File: src/rtl/cpu_pkg.sv
// Shared definitions for the fetch/execute sequencer: FSM encoding and PC constants.
package cpu_pkg;

  typedef enum logic [1:0] {
    ST_BOOT  = 2'd0,
    ST_FETCH = 2'd1,
    ST_EXEC  = 2'd2,
    ST_HALT  = 2'd3
  } state_e;

  localparam logic [31:0] RESET_VECTOR_DEF = 32'h0000_0000;
  localparam logic [31:0] TRAP_VECTOR_DEF  = 32'h0000_0080;
  localparam int unsigned PC_INC           = 4;

endpackage

File: src/rtl/next_pc_sel.sv
// Priority mux for the PC that follows a completed instruction.
// Exception beats halt beats jump beats branch beats sequential; a misaligned
// jump/branch target is folded into the trap path.
module next_pc_sel
  import cpu_pkg::*;
#(
  parameter int unsigned       XLEN        = 32,
  parameter logic [XLEN-1:0]   TRAP_VECTOR = XLEN'(TRAP_VECTOR_DEF)
) (
  input  logic [XLEN-1:0] pc_i,
  input  logic            exception_i,
  input  logic            halt_i,
  input  logic            jump_i,
  input  logic [XLEN-1:0] jump_target_i,
  input  logic            branch_taken_i,
  input  logic [XLEN-1:0] branch_target_i,
  output logic [XLEN-1:0] npc_o,
  output logic            trap_o,
  output logic            retire_o,
  output logic            halt_o
);

  // Resolve next PC, trap and retire flags in strict priority order.
  always_comb begin
    npc_o    = pc_i + XLEN'(PC_INC);
    trap_o   = 1'b0;
    retire_o = 1'b1;
    halt_o   = 1'b0;
    if (exception_i) begin
      npc_o    = TRAP_VECTOR;
      trap_o   = 1'b1;
      retire_o = 1'b0;
    end else if (halt_i) begin
      npc_o  = pc_i;
      halt_o = 1'b1;
    end else if (jump_i) begin
      if (|jump_target_i[1:0]) begin
        npc_o    = TRAP_VECTOR;
        trap_o   = 1'b1;
        retire_o = 1'b0;
      end else begin
        npc_o = jump_target_i;
      end
    end else if (branch_taken_i) begin
      if (|branch_target_i[1:0]) begin
        npc_o    = TRAP_VECTOR;
        trap_o   = 1'b1;
        retire_o = 1'b0;
      end else begin
        npc_o = branch_target_i;
      end
    end
  end

endmodule

File: src/rtl/pc_sequencer.sv
// Program counter owner and fetch/execute handshake controller.
// BOOT gives one idle cycle after reset, FETCH holds the request until ack,
// EXEC waits for instr_done and then commits the selected next PC.
module pc_sequencer
  import cpu_pkg::*;
#(
  parameter int unsigned     XLEN         = 32,
  parameter logic [XLEN-1:0] RESET_VECTOR = XLEN'(RESET_VECTOR_DEF),
  parameter logic [XLEN-1:0] TRAP_VECTOR  = XLEN'(TRAP_VECTOR_DEF)
) (
  input  logic            clk,
  input  logic            startin_n,
  output logic            imem_req,
  output logic [XLEN-1:0] imem_addr,
  input  logic            imem_ack,
  input  logic            instr_done,
  input  logic            branch_taken,
  input  logic [XLEN-1:0] branch_target,
  input  logic            jump,
  input  logic [XLEN-1:0] jump_target,
  input  logic            exception,
  input  logic            halt,
  output logic [XLEN-1:0] pc,
  output logic [XLEN-1:0] epc,
  output logic [31:0]     instret,
  output logic [1:0]      state
);

  state_e          state_q, state_d;
  logic [XLEN-1:0] pc_q, epc_q;
  logic [31:0]     instret_q;
  logic [XLEN-1:0] npc;
  logic            trap, retire, halt_sel, done_fire;

  // instr_done only means anything while executing
  assign done_fire = (state_q == ST_EXEC) && instr_done;

  next_pc_sel #(
    .XLEN        (XLEN),
    .TRAP_VECTOR (TRAP_VECTOR)
  ) u_sel (
    .pc_i            (pc_q),
    .exception_i     (exception),
    .halt_i          (halt),
    .jump_i          (jump),
    .jump_target_i   (jump_target),
    .branch_taken_i  (branch_taken),
    .branch_target_i (branch_target),
    .npc_o           (npc),
    .trap_o          (trap),
    .retire_o        (retire),
    .halt_o          (halt_sel)
  );

  // FSM state register
  always_ff @(posedge clk or negedge startin_n) begin
    if (!startin_n) state_q <= ST_BOOT;
    else            state_q <= state_d;
  end

  // FSM next-state logic; HALT is terminal until reset
  always_comb begin
    state_d = state_q;
    unique case (state_q)
      ST_BOOT:  state_d = ST_FETCH;
      ST_FETCH: if (imem_ack) state_d = ST_EXEC;
      ST_EXEC:  if (instr_done) state_d = halt_sel ? ST_HALT : ST_FETCH;
      ST_HALT:  state_d = ST_HALT;
      default:  state_d = ST_BOOT;
    endcase
  end

  // FSM outputs, decoded straight from registers so reset drops the request at once
  always_comb begin
    imem_req  = (state_q == ST_FETCH);
    imem_addr = pc_q;
    state     = state_q;
  end

  // PC, exception PC and retire counter update on instruction completion
  always_ff @(posedge clk or negedge startin_n) begin
    if (!startin_n) begin
      pc_q      <= RESET_VECTOR;
      epc_q     <= '0;
      instret_q <= '0;
    end else if (done_fire) begin
      pc_q <= npc;
      if (trap)   epc_q     <= pc_q;
      if (retire) instret_q <= instret_q + 32'd1;
    end
  end

  assign pc      = pc_q;
  assign epc     = epc_q;
  assign instret = instret_q;

endmodule

File: config.mk
export PLATFORM = ihp-sg13g2
export DESIGN_NAME = pc_sequencer
export DESIGN_NICKNAME = d
export VERILOG_FILES = /design/src/rtl/cpu_pkg.sv /design/src/rtl/next_pc_sel.sv /design/src/rtl/pc_sequencer.sv
export SDC_FILE = /design/constraint.sdc
export NUM_CORES = 1
export LEC_CHECK = 0
export BUFFER_PORTS_ARGS = -buffer_cell sg13g2_buf_2
export CORE_UTILIZATION = 45
export DETAILED_ROUTE_END_ITERATION = 12
export GPL_ROUTABILITY_DRIVEN = 0
export MAX_ROUTING_LAYER = Metal4
export PLACE_DENSITY_LB_ADDON = 0.08
export SYNTH_ARGS = -nofsm -noshare
export SYNTH_HDL_FRONTEND = slang
export SYNTH_SLANG_ARGS = --single-unit
File: constraint.sdc
create_clock -name clk -period 2.3 [get_ports clk]
set_clock_uncertainty 0.2 [all_clocks]
set_input_delay 0.46 -clock clk [delete_from_list [all_inputs] [get_ports clk]]
set_output_delay 0.46 -clock clk [all_outputs]
set_load 0.02 [all_outputs]
* After elaboration in Yosys (flattened, before gate mapping)
Cells that the tools add are included.
** Storage, ports and cells
- Register bits after elaboration :: 98
- Word-level logic and storage cells :: 44
** Operators by class
- Add/subtract/negate cells :: 2
- Equal/unequal tests :: 6
- Mux-type cells :: 24
- Reductions and logical operators :: 8
** Operators with widths (number)
- $mux 32 :: 6
- $add 32x1->32 const B :: 1
- $add 32x3->32 const B :: 1
- $mux 1 :: 14
- $pmux 2 s4 :: 1
- $reduce_and 2->1 :: 4
- $mux 2 :: 3
- $eq 2x2->1 const B :: 2
- $ne 2x2->1 const B :: 2
- $reduce_or 2->1 :: 2
- $eq 2x1->1 const B :: 1
- $logic_not 2->1 :: 1
- $ne 2x1->1 const B :: 1
- $logic_and 1x1->1 :: 1

* Longest topological paths before layout
Gate-level depths: netlist of the first run.
- Depth after elaboration :: 7
- Gate-level depth with buffers :: 9
- Mapped depth without buffers :: 5

* By module
Synthesis of the first run repeated with hierarchy kept, for this count alone.
** Unflattened totals
- Cells, all modules :: 596
- Area total of the unflattened synthesis :: 10370.8 um^2
** Modules (own cells, without submodules)
- pc_sequencer :: times used 1, cells each 318, area each 7602.3 um^2, sequential area each 4800.9 um^2
- next_pc_sel :: times used 1, cells each 278, area each 2768.5 um^2, sequential area each 0.0 um^2

* Worst setup path before layout of the first run
Ideal clock, no wire load.
- Path kind :: input -> register
- From :: input port jump
- To :: register instret_q[26], in the netlist instret[26]
- Library setup time :: 0.125 ns
- Arrival :: 1.503 ns
- Data required time :: 1.975 ns
- Setup slack :: 0.472 ns
- Stages on the path :: 9
- Cell sequence :: buf_2 > nor2b_1 > a21o_1 > buf_4 > or4_1 > buf_2 > buf_2 > nor4_1 > xor2_1
** On the way
- Longest elaborated chain between the ends :: 4
** Ends and longest elaborated chain
- start, declared :: line pc_sequencer.sv:19 : input logic jump,
- $mux 1 :: line next_pc_sel.sv:36 : end else if (jump_i) begin
- $mux 1 :: line next_pc_sel.sv:33 : end else if (halt_i) begin
- $mux 1 :: line next_pc_sel.sv:29 : if (exception_i) begin
- $reduce_and 2->1 (no source line)
- end signal, assigned :: line pc_sequencer.sv:89 : if (retire) instret_q <= instret_q + 32'd1;
- end, declared :: line pc_sequencer.sv:31 : logic [31:0] instret_q;
Every way passes these cells.
A chain may end at the register's enable or synchronous reset.

* Final worst setup path of the first run
- From :: register pc_q[6], in the netlist imem_addr[6]
- To :: register pc_q[30], in the netlist imem_addr[30]
** On the way
- Longest elaborated chain between the ends :: 5
** Ends and longest elaborated chain
- start, declared :: line pc_sequencer.sv:30 : logic [XLEN-1:0] pc_q, epc_q;
- start signal, assigned :: line pc_sequencer.sv:87 : pc_q <= npc;
- $add 32x3->32 :: line next_pc_sel.sv:25 : npc_o = pc_i + XLEN'(PC_INC);
- $mux 32 :: line next_pc_sel.sv:44 : end else if (branch_taken_i) begin
- $mux 32 :: line next_pc_sel.sv:36
- $mux 32 :: line next_pc_sel.sv:33
- $mux 32 :: line next_pc_sel.sv:29
Every way passes these cells. The select of a mux whose other input is x is not followed.

==> results of run 1 <==
cell usage in the layout (no fill, tap or decap), types with 8 or more instances in the layout:
cell type and instances:
xnor2_1 19, buf_1 58, nand4_1 22, a21oi_1 24, nand2_1 34, nor4_1 15, o21ai_1 38, nand3_1 23
nand2b_1 15, buf_2 201, inv_1 21, xor2_1 13, dfrbpq_1 94, mux2_1 30, a221oi_1 15, buf_16 16
or2_1 8, nor2_1 22, nor3_1 17, or3_1 8, a22oi_1 16
worst register-to-register path, delay by kind of cell, from the launching register on:
kind             cells  stage delay [ps]
AO/OA/AOI/OAI        1               70
flip-flops           1              280
AND/OR/NAND/NOR      4             1170
metrics by stage:
| stage | std cells | cell area, um2 | hold slack [ps] | power, mW | utilization [%] |
|---|---|---|---|---|---|
| finish | 761 | 11800 | 75.8 | 5.35 | 58.6 |
| global route | 761 | 11800 | 91.6 | 5.56 | 58.6 |
| CTS | 761 | 11800 | 79.7 | 5.40 | 58.6 |
| detailed placement | 742 | 11000 | 69.2 | 3.85 | 54.8 |
| global placement | 742 | 11000 | 69.6 | 3.84 | 54.8 |
| floorplan | 561 | 9430 | 116 | 3.37 | - |
kinds of logic after synthesis:
kind of cell	after synthesis
compound gates	100
xor+xnor	32
buf+inv	99
flops	94
mux	31
other cells	1
simple gates	199
cells in the mapped netlist (7+ instances only):
| cell | number | share of area, % |
|---|---|---|
| or2_1 | 8 | 0.77 |
| nand2b_1 | 15 | 1.4 |
| a21o_1 | 7 | 0.95 |
| nand2_1 | 34 | 2.6 |
| dfrbpq_1 | 94 | 49 |
| a21oi_1 | 24 | 2.3 |
| o21ai_1 | 38 | 3.7 |
| a22oi_1 | 16 | 1.8 |
| mux2_1 | 30 | 5.8 |
| or3_1 | 8 | 1.1 |
| nor2_1 | 22 | 1.7 |
| inv_1 | 19 | 1.1 |
| xnor2_1 | 19 | 2.9 |
| nand4_1 | 22 | 2.5 |
| buf_2 | 12 | 1.2 |
| nand3_1 | 23 | 2.2 |
| buf_1 | 63 | 4.9 |
| a221oi_1 | 15 | 2.3 |
| nor4_1 | 15 | 1.7 |
| nor3_1 | 17 | 1.6 |
| xor2_1 | 13 | 2.0 |
layout make-up:
| cell class | count | area [um2] | share of cell area [%] |
|---|---|---|---|
| Sequential cell | 94 | 4600 | 39.0 |
| Multi-Input combinational cell | 362 | 4020 | 34.1 |
| Timing Repair Buffer | 261 | 2270 | 19.3 |
| Clock buffer | 17 | 749 | 6.35 |
| Inverter | 19 | 103 | 0.876 |
| Tie cell | 6 | 43.5 | 0.369 |
| Clock inverter | 2 | 10.9 | 0.0922 |
layer usage:
metal	track usage (%)	vias up	routed length [um]
Metal1	-	2419	-
Metal4	0.0701	0	763
Metal2	23.5	2165	12000
Metal3	15.9	106	10600
Metal5	-	-	0
path summary, 6_finish.rpt:
check | depth (start not counted) | slack [ps] | endpoint | start
setup / recovery | 5 | 460 | imem_addr[30]$_DFFE_PN0P_ | imem_addr[6]$_DFFE_PN0P_
hold / removal | 1 | 80 | instret[31]$_DFFE_PN0P_ | instret[31]$_DFFE_PN0P_
setup reg to reg | 5 | 460 | imem_addr[30]$_DFFE_PN0P_ | imem_addr[6]$_DFFE_PN0P_
hold reg to reg | 1 | 80 | instret[31]$_DFFE_PN0P_ | instret[31]$_DFFE_PN0P_
max in group asynchronous | 3 | 1180 | imem_addr[9]$_DFFE_PN0P_ | startin_n
min in group asynchronous | 1 | 210 | instret[1]$_DFFE_PN0P_ | startin_n
sequential cells by signal (all words and copies together) (netlist names):
register   count
instret       32
imem_addr     30
epc           30
state          2
power breakdown:
part           internal (mW)  switching [mW]  total, mW
Clock                   1.04           0.485       1.53
Combinational          0.428           0.592       1.02
Sequential              2.60           0.201       2.80
Total                   4.07            1.28       5.35
==> impl_metrics.toml, run 1 <==
[clock_network]
worstSkewPairLatency_ps = 290
ctsRootBufferMaster = "buf_8"
cts_hold_buf = 0
post_cts_resize_count = 0
clk_transition_reported_paths_ps = 30
cts_tree = "built"
cts_setup_buffers = 0
cts-root-to-sink-buffers = 2
htreeDepth = 4
cts_made_buffers = 17
clock_sinks = 94

[route]
drt_iter0_drc = 246
wire_per_inst_um = 30.7
final_antenna_net_count = 0
vias_per_cell = 6.16
drt-pass1-iter-count = 4
via_count = 4690
drc = 0
postRouteWirelength_mm = 23.4

[global_routing]
grt_pass1_wl_mm = 35.3
grtUsageTotal_pct = 13.4
grt_overflow_total = 0
antenna_found_initial = 0
grt_pass1_vias = 5041
grt_max_degree = 17

[placed_design]
preCtsSetupSlack_ps = 383
hpwlAfterDp_mm = 19.0
portBuffers = 196

[yosys]
synthFlopType = "dfrbpq_1"
synth_cells = 556
synthMuxAreaShare_pct = 6.01
seq_area_frac_synth_pct = 49.0
avgSynthCellArea_um2 = 16.9
synth_xor_area_share_pct = 4.95
synth_compound_area_share_pct = 11.1
ys_ff_latch = 94
synthSimpleGateAreaFrac_pct = 20.7
synth_comb_area_leader = "simple AND/OR/NAND/NOR gates"
syn_area_um2 = 9390
yosysWarningCount = 1
ys_types = 33

[sta]
min_period_ps = 1840
tightestPinTransition_ps = 480
fin_ws_ps = 460
rsz0062_at_grt = "false"
drv_fanout = 1
setup_viol = 0
fin_crit_sh_pct = 80.0
fmax_mhz = 544
hold_violations = 0
relSlewSlack_pct = 80.9
finalMaxSlewViolations = 0
fin_tns_setup_ps = 0

[outcome]
violations = "fanout limit"
status = "finished, violations left"

[power]
max-vdd-ir-drop_mv = 7.06
powerDensity_nw_per_um2 = 453
p_leak_nw = 593

[floorplanning]
tapCellCount = 0
core-area_um2 = 20100
dieArea_um2 = 32200
io_pins = 203
die_w_um = 179
dieHeight_um = 179
initial_core_util_pct = 46.6
num_rows = 37

[setup_path]
critical_path_required_ps = 2270
max_stage_delay_ps = 350
start_kind = "register"
slowest_stage = "nor4_2"
arrival_ps = 1810
path_buf_inv = 0
cp-end-kind = "register"
crit_type = "reg -> reg"
crit_chain = "nand4_1 > or3_1 > nor4_2 > and4_1 > o21ai_1"
crit_family = "simple AND/OR/NAND/NOR gates"
cp_max_fo = 8

[layout]
area_growth_pct = 25.7
diodes = 0
layout-drive-gt1-share_pct = 30.1
filler_cell_count = 1107
nets = 833

[flow_run]
cap_viol_max_count = 0

[worst_hold_path]
hp-class = "reg -> reg"
Power figures use the tool's default switching activity.
==> run 2: changes to the inputs <==
Settings changed: ABC_AREA set to 1.
Clock period 2.3 ns to 1.7 ns, I/O delays scaled along.
==> impl_metrics.toml, run 2 <==
[route]
drt_iter0_drc = 330
wire_per_inst_um = 24.7
vias_per_cell = 5.28
drt-pass1-iter-count = 4
drc = 0
final_antenna_net_count = 0
postRouteWirelength_mm = 24.1
via_count = 5158

[sta]
fin_ws_ps = -891
finalMaxSlewViolations = 0
relSlewSlack_pct = 90.4
min_period_ps = 2590
drv_fanout = 1
fmax_mhz = 386
setup_viol = 36
fin_crit_sh_pct = 152
hold_violations = 0
tightestPinTransition_ps = 240
rsz0062_at_grt = "true"

[yosys]
ys_types = 28
synth_area_leaders = "dfrbpq_1 (51%), nand2_1 (9.1%), o21ai_1 (7.2%)"
syn_area_um2 = 8980
yosysWarningCount = 1
synthSimpleGateAreaFrac_pct = 22.1
synthMuxAreaShare_pct = 0
synth_xor_area_share_pct = 5.50
synth_top_area_share_pct = 51.3
synth.largest_area_cell = "dfrbpq_1"
synth_comb_area_leader = "simple AND/OR/NAND/NOR gates"
ys_ff_latch = 94
avgSynthCellArea_um2 = 15.5
synth_most_common_cell = "nand2_1"
synth_compound_area_share_pct = 12.4
synth_cells = 581
synth_common_cells = "nand2_1 (112), dfrbpq_1 (94), o21ai_1 (71)"
seq_area_frac_synth_pct = 51.3
synthFlopType = "dfrbpq_1"

[clock_network]
cts-root-to-sink-buffers = 2
clk_transition_reported_paths_ps = 30
ctsRootBufferMaster = "buf_8"
cts_tree = "built"
cts_made_buffers = 17
worstSkewPairLatency_ps = 290
clock_sinks = 94
htreeDepth = 4

[setup_path]
arrival_ps = 2550
start_kind = "register"
critical_path_required_ps = 1660
crit_type = "reg -> reg"
slowest_stage = "dfrbpq_2"
cp_max_fo = 4
max_stage_delay_ps = 190
cp-end-kind = "register"
timing.critical_path.mode_cell = "buf_1"

[placed_design]
dpl_cell_area_um2 = 11600
portBuffers = 196
post-place-cells = 881
preCtsSetupSlack_ps = -753
hpwlAfterDp_mm = 19.2

[layout]
area_growth_pct = 45.5
nets = 1037
finalNonFillerCells = 977
largest_reg_flops = 32
final_common_cell = "buf_2"
fin_util_pct = 66.5
final_cell_mix = "buf_2 (220), buf_1 (192), nand2_1 (105)"
diodes = 0
layout-drive-gt1-share_pct = 31.6
design_area_um2 = 13100
filler_cell_count = 1013

[power]
power.total_mw = 8.57
powerDensity_nw_per_um2 = 656
p_leak_nw = 499
max-vdd-ir-drop_mv = 40.6

[outcome]
violations = "fanout limit, setup timing"
status = "finished, violations left"

[global_routing]
grtUsageTotal_pct = 14.6
grt_max_degree = 17
grt_overflow_total = 0
antenna_found_initial = 0
grt_pass1_wl_mm = 37.1
grt_pass1_vias = 5519

[floorplanning]
dieHeight_um = 176
num_rows = 37
die_w_um = 176
tapCellCount = 0
io_pins = 203
dieArea_um2 = 31100
initial_core_util_pct = 45.7
core-area_um2 = 19700

[worst_hold_path]
hp-class = "in -> reg"

[flow_run]
cap_viol_max_count = 0
[run 2: cell count changes after synthesis, sizes merged, moves of 10 or more]
cell	change
a21oi	-18
a221oi	-12
buf	-26
inv	+44
mux2	-31
nand2	+89
nand2b	-10
nand3	+10
nand4	-12
nor4	-17
o21ai	+33
[run 2: report_power, final]
| part | switching (mW) | internal [mW] |
|---|---|---|
| sequential | 0.257 | 3.82 |
| clock | 0.694 | 1.49 |
| combinational | 1.42 | 0.888 |
| total | 2.37 | 6.20 |
[run 2: logic make-up (layout without fill, tap and decap cells)]
group                     count (synthesis)  after routing
and+or+nand+nor                         223            223
buffers and inverters                   117            508
AOI/OAI and AO/OA                       112            112
DFF                                      94             94
xor gates and xnor gates                 34             34
other                                     1              6
[run 2: final timing paths]
path	slack, ps	cells after the start	startpoint	to
max in group asynchronous	750	3	startin_n	imem_addr[28]$_DFFE_PN0P_
min in group asynchronous	190	2	startin_n	instret[24]$_DFFE_PN0P_
hold / removal	60	3	instr_done	state[0]$_DFFE_PN0P_
hold reg to reg	90	2	epc[6]$_DFFE_PN0P_	epc[6]$_DFFE_PN0P_
setup / recovery	-890	26	imem_addr[3]$_DFFE_PN0P_	imem_addr[12]$_DFFE_PN0P_
setup reg to reg	-890	26	imem_addr[3]$_DFFE_PN0P_	imem_addr[12]$_DFFE_PN0P_
[run 2: area by class of cell]
| cell class | instances | area, um2 | area share (%) |
|---|---|---|---|
| Sequential cell | 94 | 4610 | 35.3 |
| Multi-Input combinational cell | 369 | 3660 | 28.0 |
| Timing Repair Buffer | 414 | 3540 | 27.1 |
| Clock buffer | 29 | 836 | 6.40 |
| Inverter | 63 | 363 | 2.78 |
| Tie cell | 6 | 43.5 | 0.333 |
| Clock inverter | 2 | 10.9 | 0.0833 |
[run 2: repair_timing]
action | 4_1_cts | 5_1_grt
pin swaps | 7 | 19
setup buffers | 90 | 12
hold buffers | 1 | 0
hold endpoints to repair | 1 | 0
setup endpoints to repair | 32 | 40
resized for setup | 19 | 13
[run 2: layer usage]
metal	up-vias	track usage (%)	wire length, um	part of all wire (%)
Metal1	2738	-	-	-
Metal4	0	0.0583	433	1.8
Metal5	-	-	0	0
Metal2	2336	27.7	13700	57
Metal3	84	15.6	10000	42
[run 2: per-stage QoR]
stage,hold slack [ps],TNS (ps)
final,57.5,-19230
after global routing,42.8,-25810
after detailed placement,81.6,-14740
after floorplan,111,-10820
after CTS,42.6,-17430
after global placement,76.4,-13060
[run 2: worst max-delay path, delay by kind of cell (launching register included)]
family                 cells  cell delay (ps)
buffers and inverters     18             1240
and+or+nand+nor            6              650
DFF                        1              190
AOI/OAI and AO/OA          2              160
==> run 3: changes to the inputs <==
Settings changed: ABC_AREA 1 to unset, MAX_ROUTING_LAYER Metal4 to unset.
==> impl_metrics.toml, run 3 (same netlist as run 1, synthesis figures left out) <==
[global_routing]
grt_pass1_wl_mm = 35.9
antenna_found_initial = 0
use_metal3_pct = 15.8
metal2_usage_pct = 24.7
grtUsageTotal_pct = 9.88
gr-usage-metal4_pct = 0
grt_overflow_total = 0
grt_busiest_layer = "Metal2"
grt_pass1_vias = 5045
grt_max_degree = 17

[clock_network]
cts_hold_buf = 0
cts_made_buffers = 17
clk_transition_reported_paths_ps = 30
clock_sinks = 94
cts_tree = "built"
ctsRootBufferMaster = "buf_8"
htreeDepth = 4
cts-root-to-sink-buffers = 2
worstSkewPairLatency_ps = 290

[floorplanning]
io_pins = 203
dieArea_um2 = 32200
core-area_um2 = 20100
num_rows = 37
tapCellCount = 0
dieHeight_um = 179
initial_core_util_pct = 46.6
die_w_um = 179

[sta]
min_period_ps = 1640
fmax_mhz = 612
drv_fanout = 1
relSlewSlack_pct = 88.7
setup_viol = 0
finalMaxSlewViolations = 0
hold_violations = 0
tightestPinTransition_ps = 282
fin_crit_sh_pct = 96.2

[route]
vias_per_cell = 6.04
wire_per_inst_um = 29.8
via_count = 4808
drt_iter0_drc = 282
wl_metal3_mm = 10.6
drt-pass1-iter-count = 4
postRouteWirelength_mm = 23.7
drc = 0
wl_metal2_mm = 12.6
final_antenna_net_count = 0
wl_metal4_um = 457

[layout]
filler_cell_count = 1079
final_cell_mix = "buf_2 (215), dfrbpq_1 (94), buf_1 (71)"
multi_input_area_um2 = 4030
nets = 868
design_area_um2 = 12200
area_growth_pct = 29.7
layout-drive-gt1-share_pct = 31.7
largest_reg_flops = 32
diodes = 0
final_common_cell = "buf_2"
ff_latch_area_um2 = 4600

[placed_design]
hpwlAfterDp_mm = 19.3
portBuffers = 196
dpl_cell_area_um2 = 11400

[power]
power.internal_mw = 5.54
powerDensity_nw_per_um2 = 597
switching_share_pct = 23.9
power.total_mw = 7.28
power_frac_clock_pct = 28.3
share_comb_of_total_power_pct = 20.2
p_sw_mw = 1.74
pwr-share-seq_pct = 51.5
p_leak_nw = 577
max-vdd-ir-drop_mv = 9.01

[setup_path]
max_stage_delay_ps = 240
arrival_ps = 1600
slowest_stage = "dfrbpq_1"
critical_path_required_ps = 1670
cp-end-kind = "register"
crit_chain = "nand4_1 > buf_2 > nor3_2 > nand4_1 > buf_1 > buf_1 > nor3_1 > xor2_1"
start_kind = "register"
crit_type = "reg -> reg"
cp_max_fo = 8

[outcome]
status = "finished, violations left"
violations = "fanout limit"

[flow_run]
cap_viol_max_count = 0

[worst_hold_path]
hp-class = "in -> reg"
==> run 3: cell count changes in the layout (fill, tap and decap cells not counted), sizes merged, moves of 10 or more <==
cell and change:
mux2 +31, nand2 -89, buf -129, o21ai -33, nand2b +10, inv -44, a21oi +18, a221oi +12
nand4 +12, nor4 +17, nand3 -10
==> run 3: worst max-delay path: cells and delay by family, from the launching register on <==
| family | cells | cell delay, ps |
|---|---|---|
| XOR/XNOR | 1 | 130 |
| AND/OR/NAND/NOR | 4 | 530 |
| buffers and inverters | 3 | 410 |
| flip-flops | 1 | 240 |
==> run 3: final timing paths <==
check	slack, ps	from	cells past startpoint	end
max in group asynchronous	700	startin_n	3	epc[17]$_DFFE_PN0P_
min in group asynchronous	100	startin_n	1	imem_addr[26]$_DFFE_PN0P_
max	60	instret[12]$_DFFE_PN0P_	8	instret[23]$_DFFE_PN0P_
min reg2reg	80	instret[31]$_DFFE_PN0P_	1	instret[31]$_DFFE_PN0P_
max reg2reg	60	instret[12]$_DFFE_PN0P_	8	instret[23]$_DFFE_PN0P_
min	50	imem_ack	3	state[1]$_DFFE_PN0P_
==> run 3: repair_timing <==
action | CTS | global route
setup buffers | 0 | 3
setup endpoints to repair | 3 | 12
pin swaps | 1 | 3
gates resized for setup | 0 | 0
==> run 3: layer usage <==
layer   up-vias  part of all wire (%)
Metal5        -                     0
Metal4        0                   1.9
Metal3       94                    45
Metal2     2219                    53
Metal1     2495                     -
==> run 3: final cells by class <==
cell class                      count  share of cell area (%)
Clock buffer                       17                    6.15
Clock inverter                      2                  0.0894
Inverter                           19                   0.849
Multi-Input combinational cell    362                    33.1
Sequential cell                    94                    37.8
Tie cell                            6                   0.357
Timing Repair Buffer              296                    21.7
==> run 3: power by group through the flow <==
stage	clock (mW)	sequential [mW]	combinational, mW
after floorplan	0	3.95	0.616
after global placement	0	3.76	1.48
after detailed placement	0	3.77	1.49
after CTS	2.09	3.75	1.49
after global routing	2.19	3.79	1.60
final	2.06	3.75	1.47
==> run 3: through the flow <==
stage	hold WS (ps)	utilization, %	setup slack [ps]	setup TNS, ps	instances
floorplan	116	-	27.0	0	561
global placement	67.8	56.5	30.8	0	774
detailed placement	68.7	56.5	4.82	0	774
CTS	43.3	60.3	5.21	0	793
global route	52.0	60.5	-13.2	-25.0	796
finish	54.1	60.5	64.8	0	796
